[config.mk]
export PLATFORM = ihp-sg13g2
export DESIGN_NAME = stage_if
export DESIGN_NICKNAME = d
export VERILOG_FILES = /design/src/rtl/stage_if_pkg.sv /design/src/rtl/stage_if_fetch_skid_buffer.sv /design/src/rtl/stage_if.sv
export SDC_FILE = /design/constraint.sdc
export NUM_CORES = 1
export LEC_CHECK = 0
export ABC_CLOCK_PERIOD_IN_PS = 1800
export BUFFER_PORTS_ARGS = -buffer_cell sg13g2_buf_2
export CAP_MARGIN = 20
export CORE_MARGIN = 22
export CORE_UTILIZATION = 57
export CTS_CLUSTER_DIAMETER = 150
export CTS_CLUSTER_SIZE = 4
export DETAILED_ROUTE_END_ITERATION = 8
export PLACE_DENSITY_LB_ADDON = 0.2
export SLEW_MARGIN = 20
export SYNTH_ARGS = -nofsm -noshare
export SYNTH_HDL_FRONTEND = slang
export SYNTH_SLANG_ARGS = --single-unit
[constraint.sdc]
create_clock -name i_clk -period 1.8 [get_ports i_clk]
set_clock_uncertainty 0.2 [all_clocks]
set_input_delay 0.09 -clock i_clk [delete_from_list [all_inputs] [get_ports i_clk]]
set_output_delay 0.09 -clock i_clk [all_outputs]
set_load 0.01 [all_outputs]
[src/rtl/stage_if_pkg.sv]
// Shared types and constants for the instruction-fetch stage.
package stage_if_pkg;

   typedef enum logic [1:0] {IDLE, FETCH, HOLD, DRAIN} fetch_state_e;

   localparam logic [31:0] INST_NOP = 32'h0000_0000;

endpackage

[src/rtl/stage_if_fetch_skid_buffer.sv]
// One-entry holding register for a fetched word that decode could not take.
module fetch_skid_buffer #(
   parameter int DW = 32,
   parameter int AW = 32
) (
   input  logic          clk,
   input  logic          rst_n,
   input  logic          load,
   input  logic          unload,
   input  logic          clear,
   input  logic [DW-1:0] wr_inst,
   input  logic [AW-1:0] wr_pc_plus4,
   output logic          full,
   output logic [DW-1:0] inst,
   output logic [AW-1:0] pc_plus4
);

   always_ff @(posedge clk or negedge rst_n) begin
      if (!rst_n) begin
         full     <= 1'b0;
         inst     <= '0;
         pc_plus4 <= '0;
      end else if (clear || unload) begin
         full <= 1'b0;
      end else if (load) begin
         full     <= 1'b1;
         inst     <= wr_inst;
         pc_plus4 <= wr_pc_plus4;
      end
   end

endmodule

[src/rtl/stage_if.sv]
// Fetch stage: owns the PC, drives the req/ack instruction bus and the IF/ID register.
module stage_if
   import stage_if_pkg::*;
#(
   parameter int                         DATA_IBUS_WIDTH = 32,
   parameter int                         ADDR_IBUS_WIDTH = 32,
   parameter logic [ADDR_IBUS_WIDTH-1:0] RESET_PC        = '0
) (
   input  logic                       i_clk,
   input  logic                       i_rst,
   output logic [ADDR_IBUS_WIDTH-1:0] o_ibus_addr,
   output logic                       o_ibus_req,
   input  logic                       i_ibus_ack,
   input  logic [DATA_IBUS_WIDTH-1:0] i_ibus_rdata,
   input  logic                       i_stall,
   input  logic                       i_redirect,
   input  logic [ADDR_IBUS_WIDTH-1:0] i_redirect_pc,
   output logic [DATA_IBUS_WIDTH-1:0] o_inst,
   output logic [ADDR_IBUS_WIDTH-1:0] o_pc_plus4,
   output logic                       o_valid
);

   localparam int DW = DATA_IBUS_WIDTH;
   localparam int AW = ADDR_IBUS_WIDTH;

   fetch_state_e  state, state_nxt;
   logic [AW-1:0] pc, pc_nxt, target, target_nxt, pc_plus4, redir_pc;
   logic          buf_load, buf_unload, buf_clear, buf_full, fetch_take;
   logic [DW-1:0] buf_inst;
   logic [AW-1:0] buf_pc_plus4;

   assign redir_pc    = i_redirect_pc & ~AW'(3);
   assign pc_plus4    = pc + AW'(4);
   assign o_ibus_addr = pc;

   fetch_skid_buffer #(.DW(DW), .AW(AW)) u_skid (
      .clk        (i_clk),
      .rst_n      (i_rst),
      .load       (buf_load),
      .unload     (buf_unload),
      .clear      (buf_clear),
      .wr_inst    (i_ibus_rdata),
      .wr_pc_plus4(pc_plus4),
      .full       (buf_full),
      .inst       (buf_inst),
      .pc_plus4   (buf_pc_plus4)
   );

   always_ff @(posedge i_clk or negedge i_rst) begin
      if (!i_rst) begin
         state  <= IDLE;
         pc     <= RESET_PC;
         target <= RESET_PC;
      end else begin
         state  <= state_nxt;
         pc     <= pc_nxt;
         target <= target_nxt;
      end
   end

   always_comb begin
      state_nxt  = state;
      pc_nxt     = pc;
      target_nxt = target;
      o_ibus_req = 1'b0;
      buf_load   = 1'b0;
      buf_unload = 1'b0;
      buf_clear  = 1'b0;
      fetch_take = 1'b0;
      case (state)
         IDLE: begin
            state_nxt = FETCH;
            if (i_redirect) pc_nxt = redir_pc;
         end
         FETCH: begin
            o_ibus_req = 1'b1;
            if (i_ibus_ack) begin
               if (i_redirect) begin
                  pc_nxt = redir_pc;
               end else begin
                  pc_nxt = pc_plus4;
                  if (i_stall) begin
                     buf_load  = 1'b1;
                     state_nxt = HOLD;
                  end else begin
                     fetch_take = 1'b1;
                  end
               end
            end else if (i_redirect) begin
               // Bus transaction stays open; remember where to go once it drains.
               target_nxt = redir_pc;
               state_nxt  = DRAIN;
            end
         end
         HOLD: begin
            if (i_redirect) begin
               buf_clear = 1'b1;
               pc_nxt    = redir_pc;
               state_nxt = FETCH;
            end else if (!i_stall) begin
               buf_unload = 1'b1;
               state_nxt  = FETCH;
            end
         end
         DRAIN: begin
            o_ibus_req = 1'b1;
            if (i_redirect) target_nxt = redir_pc;
            if (i_ibus_ack) begin
               pc_nxt    = i_redirect ? redir_pc : target;
               state_nxt = FETCH;
            end
         end
         default: state_nxt = IDLE;
      endcase
   end

   // Redirect beats stall; the PC+4 field is left untouched on a flush.
   always_ff @(posedge i_clk or negedge i_rst) begin
      if (!i_rst) begin
         o_inst     <= DW'(INST_NOP);
         o_pc_plus4 <= RESET_PC;
         o_valid    <= 1'b0;
      end else if (i_redirect) begin
         o_inst  <= DW'(INST_NOP);
         o_valid <= 1'b0;
      end else if (i_stall) begin
         o_inst  <= o_inst;
      end else if (buf_full) begin
         o_inst     <= buf_inst;
         o_pc_plus4 <= buf_pc_plus4;
         o_valid    <= 1'b1;
      end else if (fetch_take) begin
         o_inst     <= i_ibus_rdata;
         o_pc_plus4 <= pc_plus4;
         o_valid    <= 1'b1;
      end else begin
         o_inst  <= DW'(INST_NOP);
         o_valid <= 1'b0;
      end
   end

endmodule

==> results.json, run 1 <==
{
  "cts_tree": "done",
  "coreArea_um2": 29400,
  "grt_pass1_vias": 8598,
  "multi_input_area_um2": 6740,
  "synthesis.nets": 1016,
  "post-place-ws_ps": 150,
  "gp_congestion": 0.561,
  "synth.top_cells.by_area": "dfrbpq_1 (56%), mux2_1 (7.5%), a21oi_1 (5.6%)",
  "final_nets": 1376,
  "crit_path_end_kind": "flip-flop",
  "drt_pass1_iterations": 4,
  "fp.dieW_um": 217,
  "hold_viol": 0,
  "cp_max_fo": 7,
  "power_switching_share": 0.209,
  "synth-seq-cells": 196,
  "drive_gt1_frac": 0.187,
  "port_buffers": 164,
  "synth-main-ff-cell": "dfrbpq_1",
  "num_vias": 8233,
  "drt_iter0_markers": 463,
  "die_h_um": 217,
  "gr-total-overflow": 0,
  "ff_latch_area_um2": 9600,
  "syn-instance-count": 947,
  "worstSetupStartpointType": "flip-flop",
  "drc": 0,
  "yosysSeqAreaShare": 0.561,
  "antenna_found_initial": 0,
  "max-vdd-ir-drop_uv": 10200,
  "grt_pass1_wl_um": 59700,
  "max_cap_viol_count": 0,
  "grt_usage": 0.108,
  "p_sw_w": 0.00288,
  "fin_setup_tns_ps": 0,
  "taps": 0,
  "clock.fmax_mhz": 578,
  "rows": 45,
  "yosysUniqueCellTypes": 27,
  "grt_max_degree": 17,
  "dp_hpwl_um": 28200,
  "ant_nets": 0,
  "clock-sinks": 196,
  "synth_most_common_cell": "dfrbpq_1",
  "critPathRequiredTime_ps": 1830,
  "grt_setup_unrepaired": "no",
  "worst_pin_slew_ps": 332,
  "hold_path_class": "reg -> reg",
  "fill_cells": 1185,
  "antenna_cells": 0,
  "synth_top_area_frac": 0.561,
  "htreeDepth": 5,
  "syn_avg_cell_area_um2": 18.1,
  "cts-root-buf": "buf_8",
  "synth_top_cell_by_area": "dfrbpq_1",
  "slew_viol_final": 0,
  "cts_buffer_depth": 3,
  "clkTransAtPathRegs_ps": 30,
  "dieArea_um2": 47200,
  "synth-warning-count": 1,
  "power_density_nw_per_um2": 627,
  "drt_wl_total_um": 38300,
  "num_io_pins": 167,
  "drv_fanout": 1,
  "syn_area_um2": 17100,
  "p_clk_frac": 0.290,
  "critical_path_class": "reg -> reg",
  "internal_power_w": 0.0109,
  "start_util": 0.583,
  "leakage_nw": 659,
  "fin_crit_ps": 1730,
  "avgRoutedWirePerCell_um": 29.3,
  "seqPwrFrac": 0.555,
  "cp.arrival_ps": 1760,
  "numCtsBuffers": 49,
  "violations": "max-fanout violations",
  "syn_to_final_growth_pct": 28.0,
  "yosys-top-cells-count": "dfrbpq_1 (196), a21oi_1 (106), o21ai_1 (103), nor2_1 (86), buf_1 (72)",
  "clk_latency_ps": 370,
  "outcome": "complete, but fails checks",
  "p_comb_frac": 0.156,
  "vias_per_cell": 6.29,
  "setup_violations": 0,
  "setup_ws_ps": 70.8,
  "finalCritPeriodShare": 0.961,
  "slew_headroom": 0.868
}
-- layout make-up --
type,instances,area share
flip-flops and latches,196,0.438
multi-input cells,641,0.307
repair buffers,393,0.178
clock buffers,49,0.0686
inverters,26,0.00646
clock inverters,4,0.000993
-- layer usage --
layer   wire length, um  share of wire  global-route usage  vias up
Metal5                0              0                   0        -
Metal3            17400           0.45               0.176      178
Metal4             1020          0.027             0.00224        0
Metal1                -              -                   -     4221
Metal2            19900           0.52               0.263     3834
-- logic make-up after synthesis --
| logic type | Yosys count | synth area share |
|---|---|---|
| compound gates | 282 | 0.161 |
| mux | 71 | 0.0752 |
| flops | 196 | 0.561 |
| simple gates | 261 | 0.134 |
| xor+xnor | 27 | 0.0229 |
| buf+inv | 110 | 0.0460 |
-- through the flow --
stage	instance area, um^2	power, W	util	instances	hold WS, ps
floorplan	17100	0.00871	-	947	-14.4
global placement	19300	0.00962	0.656	1187	66.4
detailed placement	19300	0.00969	0.656	1187	68.7
CTS	21900	0.0137	0.745	1307	62.0
global route	21900	0.0143	0.746	1309	62.4
finish	21900	0.0137	0.746	1309	77.4
-- registers in the layout, indices dropped and copies added (netlist names) --
| name | flops |
|---|---|
| o_ibus_addr | 32 |
| o_inst | 32 |
| o_pc_plus4 | 32 |
| o_valid | 1 |
| state | 2 |
| target | 32 |
| u_skid.full | 1 |
| u_skid.inst | 32 |
| u_skid.pc_plus4 | 32 |
-- worst max-delay path, stage by stage, from the launching register on --
cell,delay (ps)
dfrbpq_1,180
nand4_1,110
buf_1,160
nor4_2,150
buf_2,150
buf_2,120
nand4_1,150
xor2_1,160
buf_1,100
o21ai_1,90
-- path summary, 6_finish.rpt --
check / start / endpoint / slack [ps] / depth (start not counted)
setup reg to reg: o_ibus_addr[4] / o_pc_plus4[27] / 70 / 9
max in group asynchronous: i_rst / o_pc_plus4[10] / 650 / 5
hold reg to reg: target[1] / target[1] / 80 / 1
hold / removal: target[1] / target[1] / 80 / 1
min in group asynchronous: i_rst / target[4] / 180 / 2
setup / recovery: o_ibus_addr[4] / o_pc_plus4[27] / 70 / 9
-- cell usage in the layout, fill, tap and decap left out, drive strengths merged --
cell type and count:
buf 375, dfrbpq 196, a21oi 106, o21ai 103, nor2 86, mux2 71, dlygate4sd3 67, a22oi 49
nand2b 46, nand2 41, inv 30, and3 21, a221oi 18, nand3 16, xor2 16, xnor2 11
nor3 11, nor2b 11, nand4 10, and2 8, a21o 6, nor4 4, nand3b 3, and4 3
or2 1
-- timing repair --
action / in CTS / in global routing
resized for setup: 0 / 1
endpoints found under the setup margin: 0 / 1
endpoints found under the hold margin: 147 / 0
setup buffers: 0 / 2
hold buffers: 67 / 0
-- power by group through the flow --
stage          combinational (W)  clock [W]  sequential (W)
2_1_floorplan            0.00106          0         0.00765
3_3_place_gp             0.00199          0         0.00763
3_5_place_dp             0.00203          0         0.00766
4_1_cts                  0.00214    0.00398         0.00762
5_1_grt                  0.00236    0.00418         0.00771
6_report                 0.00214    0.00398         0.00763
No activity file was read; power rests on OpenSTA's default activity.
==> run 2, diff against run 1 <==
Settings changed: BUFFER_PORTS_ARGS -buffer_cell sg13g2_buf_2 to -buffer_cell sg13g2_buf_4, SLEW_MARGIN 20 to default, SYNTH_HIERARCHICAL from default to 1.
==> results.json, run 2 <==
{
  "outcome": "complete, but fails checks",
  "violations": "max-fanout violations",
  "critical_path_class": "reg -> reg",
  "holdWs_ps": 63.9,
  "antenna_found_initial": 0,
  "cp_max_fo": 7,
  "drt_pass1_iterations": 4,
  "synth_most_common_cell": "dfrbpq_1",
  "syn_to_final_growth_pct": 30.5,
  "clock.fmax_mhz": 585,
  "antenna_cells": 0,
  "synthesis.nets": 1033,
  "htreeDepth": 5,
  "power_density_nw_per_um2": 646,
  "synth_top_area_frac": 0.543,
  "drt_iter0_markers": 397,
  "avgRoutedWirePerCell_um": 29.1,
  "die_h_um": 220,
  "final_common_cell": "dfrbpq_1",
  "yosysUniqueCellTypes": 34,
  "vias_per_cell": 6.31,
  "synth-seq-cells": 196,
  "synth-warning-count": 4,
  "yosysSeqAreaShare": 0.543,
  "crit_path_end_kind": "flip-flop",
  "taps": 0,
  "fin_area_um2": 23100,
  "hold_start": "i_redirect_pc[10]",
  "drt_wl_total_um": 38600,
  "cp_cell_sequence": "nand4_1, nor4_2, buf_4, nand4_1, xor2_1, inv_1, mux2_1",
  "worst_pin_slew_ps": 375,
  "fin_crit_ps": 1710,
  "grt_setup_unrepaired": "no",
  "coreArea_um2": 30500,
  "cp.depth": 7,
  "cpMostUsedCell": "nand4_1",
  "drc": 0,
  "final_cell_mix": "dfrbpq_1 (195), buf_4 (169), buf_1 (129)",
  "syn_avg_cell_area_um2": 18.3,
  "drv_fanout": 1,
  "gp_congestion": 0.537,
  "clkTransAtPathRegs_ps": 30,
  "cts_buffer_depth": 3,
  "finalCritPeriodShare": 0.949,
  "setup_violations": 0,
  "gr-total-overflow": 0,
  "fp.dieW_um": 220,
  "cts_tree": "done",
  "wl_metal3_um": 17600,
  "hold_viol": 0,
  "start_util": 0.579,
  "max_cap_viol_count": 0,
  "slew_viol_final": 0,
  "synth-main-ff-cell": "dfrbpq_1",
  "leakage_nw": 687,
  "final_nets": 1394,
  "max-vdd-ir-drop_uv": 11300,
  "cp.arrival_ps": 1760,
  "grt_pass1_vias": 8639,
  "num_io_pins": 167,
  "port_buffers": 164,
  "dp_hpwl_um": 28900,
  "slew_headroom": 0.851,
  "crit_family": "simple AND/OR/NAND/NOR gates",
  "rows": 46,
  "reg2reg_depth": 7,
  "post-place-ws_ps": 52.6,
  "hold-path-endpoint": "target[10]",
  "dieArea_um2": 48400,
  "worstSetupStartpointType": "flip-flop",
  "hold_depth": 4,
  "grt_pass1_wl_um": 59900,
  "drive_gt1_frac": 0.187,
  "numCtsBuffers": 49,
  "yosys-top-cells-count": "dfrbpq_1 (196), o21ai_1 (105), nor2_1 (90), mux2_1 (89), a21oi_1 (64)",
  "critPathRequiredTime_ps": 1860,
  "cp_slowest_stage_delay_ps": 240,
  "hold_path_class": "in -> reg",
  "syn_area_um2": 17700,
  "cts-root-buf": "buf_8",
  "reg2reg_to": "u_skid/pc_plus4[28]",
  "placed_cell_area_um2": 20400,
  "synth_top_cell_by_area": "dfrbpq_1",
  "fin_setup_tns_ps": 0,
  "syn-instance-count": 964,
  "setup_ws_ps": 91.0,
  "critical_path_buf_inv_count": 2,
  "grt_usage": 0.107,
  "wl_metal2_um": 20000,
  "wl_metal4_um": 1090,
  "r2r_slack_ps": 90,
  "r2r-start": "o_ibus_addr[16]",
  "ant_nets": 0,
  "num_vias": 8378,
  "clk_latency_ps": 370,
  "critPathSlowestCell": "nor4_2",
  "clock-sinks": 196,
  "fill_cells": 1189,
  "grt_max_degree": 17,
  "synth.top_cells.by_area": "dfrbpq_1 (54%), mux2_1 (9.1%), o21ai_1 (5.4%)"
}
## run 2: cell types whose count changed in the layout (fill, tap and decap cells not counted), sizes merged, moves of 11 or more
cell    delta
a21oi     -42
nand2b    -26
inv       +24
mux2      +22
or2       +14
nor4      +11
## run 2: layout make-up
type,count,area [um^2],area share
inverters,50,272,0.0118
flip-flops and latches,196,9600,0.416
clock inverters,4,21.8,0.000944
clock buffers,49,1500,0.0652
multi-input cells,643,6950,0.301
repair buffers,385,4720,0.204
## run 2: metrics by stage
step | instances | power [W] | utilization
final | 1327 | 0.0149 | 0.755
after global routing | 1327 | 0.0155 | 0.755
after CTS | 1322 | 0.0149 | 0.754
after detailed placement | 1203 | 0.0108 | 0.668
after global placement | 1203 | 0.0108 | 0.668
after floorplan | 964 | 0.00934 | -
## run 2: worst register-to-register path: stages (launching register included)
cell	delay, ps
dfrbpq_1	220
nand4_1	180
nor4_2	240
buf_4	180
nand4_1	130
xor2_1	240
inv_1	70
mux2_1	120
## run 2: repair_timing
action,in CTS,in global routing
resized for setup,0,3
setup buffers,0,5
hold endpoints to repair,169,0
setup endpoints to repair,0,25
hold buffers,66,0
## run 2: cell families (layout without fill, tap and decap cells)
| group | count (synthesis) | in the layout | synth area share |
|---|---|---|---|
| and+or+nand+nor | 284 | 284 | 0.142 |
| AOI/OAI and AO/OA | 242 | 242 | 0.136 |
| buffers and inverters | 125 | 488 | 0.0636 |
| DFF | 196 | 196 | 0.543 |
| muxes | 93 | 93 | 0.0959 |
| xor gates and xnor gates | 24 | 24 | 0.0197 |
## run 2: worst max path at each step
| stage | from | to | slack (ps) |
|---|---|---|---|
| detailed placement | o_ibus_addr[11] | u_skid/pc_plus4[31] | 50 |
| finish | o_ibus_addr[16] | u_skid/pc_plus4[28] | 90 |
| CTS | o_ibus_addr[11] | u_skid/pc_plus4[20] | 40 |
| global placement | o_ibus_addr[13] | u_skid/pc_plus4[31] | 100 |
| global route | o_ibus_addr[5] | o_pc_plus4[16] | 1 |
| floorplan | state[0] | u_skid/pc_plus4[10] | 230 |
## run 2: power breakdown
part	switching (W)	internal (W)
clock	0.00134	0.00264
sequential	0.000496	0.00751
combinational	0.00139	0.00153
## run 2: per-layer routing
layer	vias to the layer above	part of all wire	track usage
Metal5	-	0	0
Metal4	0	0.028	0.00138
Metal3	205	0.45	0.172
Metal2	3885	0.52	0.264
Metal1	4288	-	-
==> run 3, diff against run 2 <==
Settings changed: CORE_UTILIZATION 57 to 51.
==> results.json, run 3 (synthesis results as in run 2) <==
{
  "reg2reg_to": "o_ibus_addr[26]",
  "hold_depth": 4,
  "grt_pass1_wl_um": 58400,
  "crit_path_end_kind": "flip-flop",
  "antenna_cells": 0,
  "num_vias": 8152,
  "dp.cells": 1212,
  "holdWs_ps": 65.2,
  "antenna_found_initial": 0,
  "final_nets": 1403,
  "cp_max_fo": 7,
  "r2r-start": "o_ibus_addr[13]",
  "grt_usage": 0.0959,
  "layout.cells.non_filler": 1336,
  "post-place-ws_ps": 47.3,
  "max-vdd-ir-drop_uv": 11100,
  "drt_iter0_markers": 378,
  "placed_cell_area_um2": 20400,
  "fin_crit_ps": 1730,
  "cts_tree": "done",
  "rows": 49,
  "start_util": 0.514,
  "clock.fmax_mhz": 576,
  "finalCritPeriodShare": 0.964,
  "num_io_pins": 167,
  "die_h_um": 230,
  "setup_ws_ps": 65.2,
  "cp.arrival_ps": 1760,
  "clock-sinks": 196,
  "final_common_cell": "dfrbpq_1",
  "ant_nets": 0,
  "final_cell_mix": "dfrbpq_1 (196), buf_4 (167), buf_1 (144)",
  "setup_violations": 0,
  "cts_buffer_depth": 3,
  "leakage_nw": 909,
  "max_cap_viol_count": 0,
  "hold_start": "i_redirect_pc[10]",
  "drt_pass1_iterations": 4,
  "slew_viol_final": 0,
  "totalPowerFinal_w": 0.0148,
  "taps": 0,
  "fin_area_um2": 23100,
  "drc": 0,
  "dp_hpwl_um": 29500,
  "drive_gt1_frac": 0.179,
  "power_density_nw_per_um2": 640,
  "grt_pass1_vias": 8765,
  "port_buffers": 164,
  "cts-root-buf": "buf_8",
  "outcome": "complete, but fails checks",
  "clkTransAtPathRegs_ps": 30,
  "hold_viol": 0,
  "dieArea_um2": 53000,
  "slew_headroom": 0.848,
  "worst_pin_slew_ps": 381,
  "reg2reg_depth": 8,
  "clk_latency_ps": 370,
  "multi_input_area_um2": 6950,
  "r2r_slack_ps": 70,
  "worstSetupStartpointType": "flip-flop",
  "numCtsBuffers": 49,
  "ff_latch_area_um2": 9600,
  "hold_path_class": "in -> reg",
  "htreeDepth": 5,
  "vias_per_cell": 6.10,
  "gp_congestion": 0.514,
  "gr-total-overflow": 0,
  "avgRoutedWirePerCell_um": 28.2,
  "grt_max_degree": 17,
  "coreArea_um2": 34400,
  "hold-path-endpoint": "target[10]",
  "critical_path_class": "reg -> reg",
  "drt_wl_total_um": 37700,
  "fp.dieW_um": 230,
  "fill_cells": 1586,
  "syn_to_final_growth_pct": 30.7,
  "critPathRequiredTime_ps": 1830,
  "drv_fanout": 1,
  "violations": "max-fanout violations"
}
## run 3: changes by cell type in the layout (fill, tap and decap cells not counted), sizes merged
cell,before,now
buf,368,375
dlygate4sd3,66,68
## run 3: final cells by class
cell class                 count  share of cell area
sequential                   196               0.415
clock inverter                 4            0.000942
inverter                      50              0.0118
multi-input combinational    643               0.301
timing repair buffer         394               0.206
clock buffer                  49              0.0651
## run 3: stage by stage
stage	util	setup TNS [ps]
floorplan	-	0
global route	0.672	-56.7
detailed placement	0.594	0
global placement	0.594	0
CTS	0.671	0
finish	0.672	0
## run 3: worst max-delay path: stages (launching register included)
cell and delay [ps]:
dfrbpq_1 210, nand4_1 120, buf_2 110, nor4_2 200
buf_8 140, buf_8 80, nand4_1 200, xor2_1 170
a221oi_1 160
## run 3: timing repair
action / 4_1_cts / 5_1_grt
gates resized for setup: 0 / 1
endpoints found under the setup margin: 0 / 18
hold endpoints to repair: 159 / 0
setup buffers: 0 / 3
hold buffers: 68 / 0
## run 3: worst max path at each step
| stage | startpoint | depth (start not counted) | slack (ps) | endpoint |
|---|---|---|---|---|
| final | o_ibus_addr[13] | 8 | 70 | o_ibus_addr[26] |
| after global routing | o_ibus_addr[13] | 9 | -20 | u_skid/pc_plus4[28] |
| after CTS | o_ibus_addr[13] | 7 | 40 | o_ibus_addr[26] |
| after detailed placement | o_ibus_addr[13] | 8 | 50 | u_skid/pc_plus4[28] |
| after global placement | o_ibus_addr[13] | 8 | 50 | u_skid/pc_plus4[28] |
| after floorplan | state[0] | 10 | 230 | u_skid/pc_plus4[10] |
## run 3: metal layers
metal,track usage,up-vias,routed length (um),share of wire
Metal3,0.163,146,18100,0.48
Metal2,0.227,3697,18700,0.50
Metal4,0.000506,0,877,0.023
Metal5,0,-,0,0
Metal1,-,4309,-,-
## run 3: power breakdown
part	switching (W)	internal (W)	total (W)
clock	0.00130	0.00264	0.00394
combinational	0.00135	0.00151	0.00287
sequential	0.000478	0.00751	0.00799
total	0.00313	0.0117	0.0148
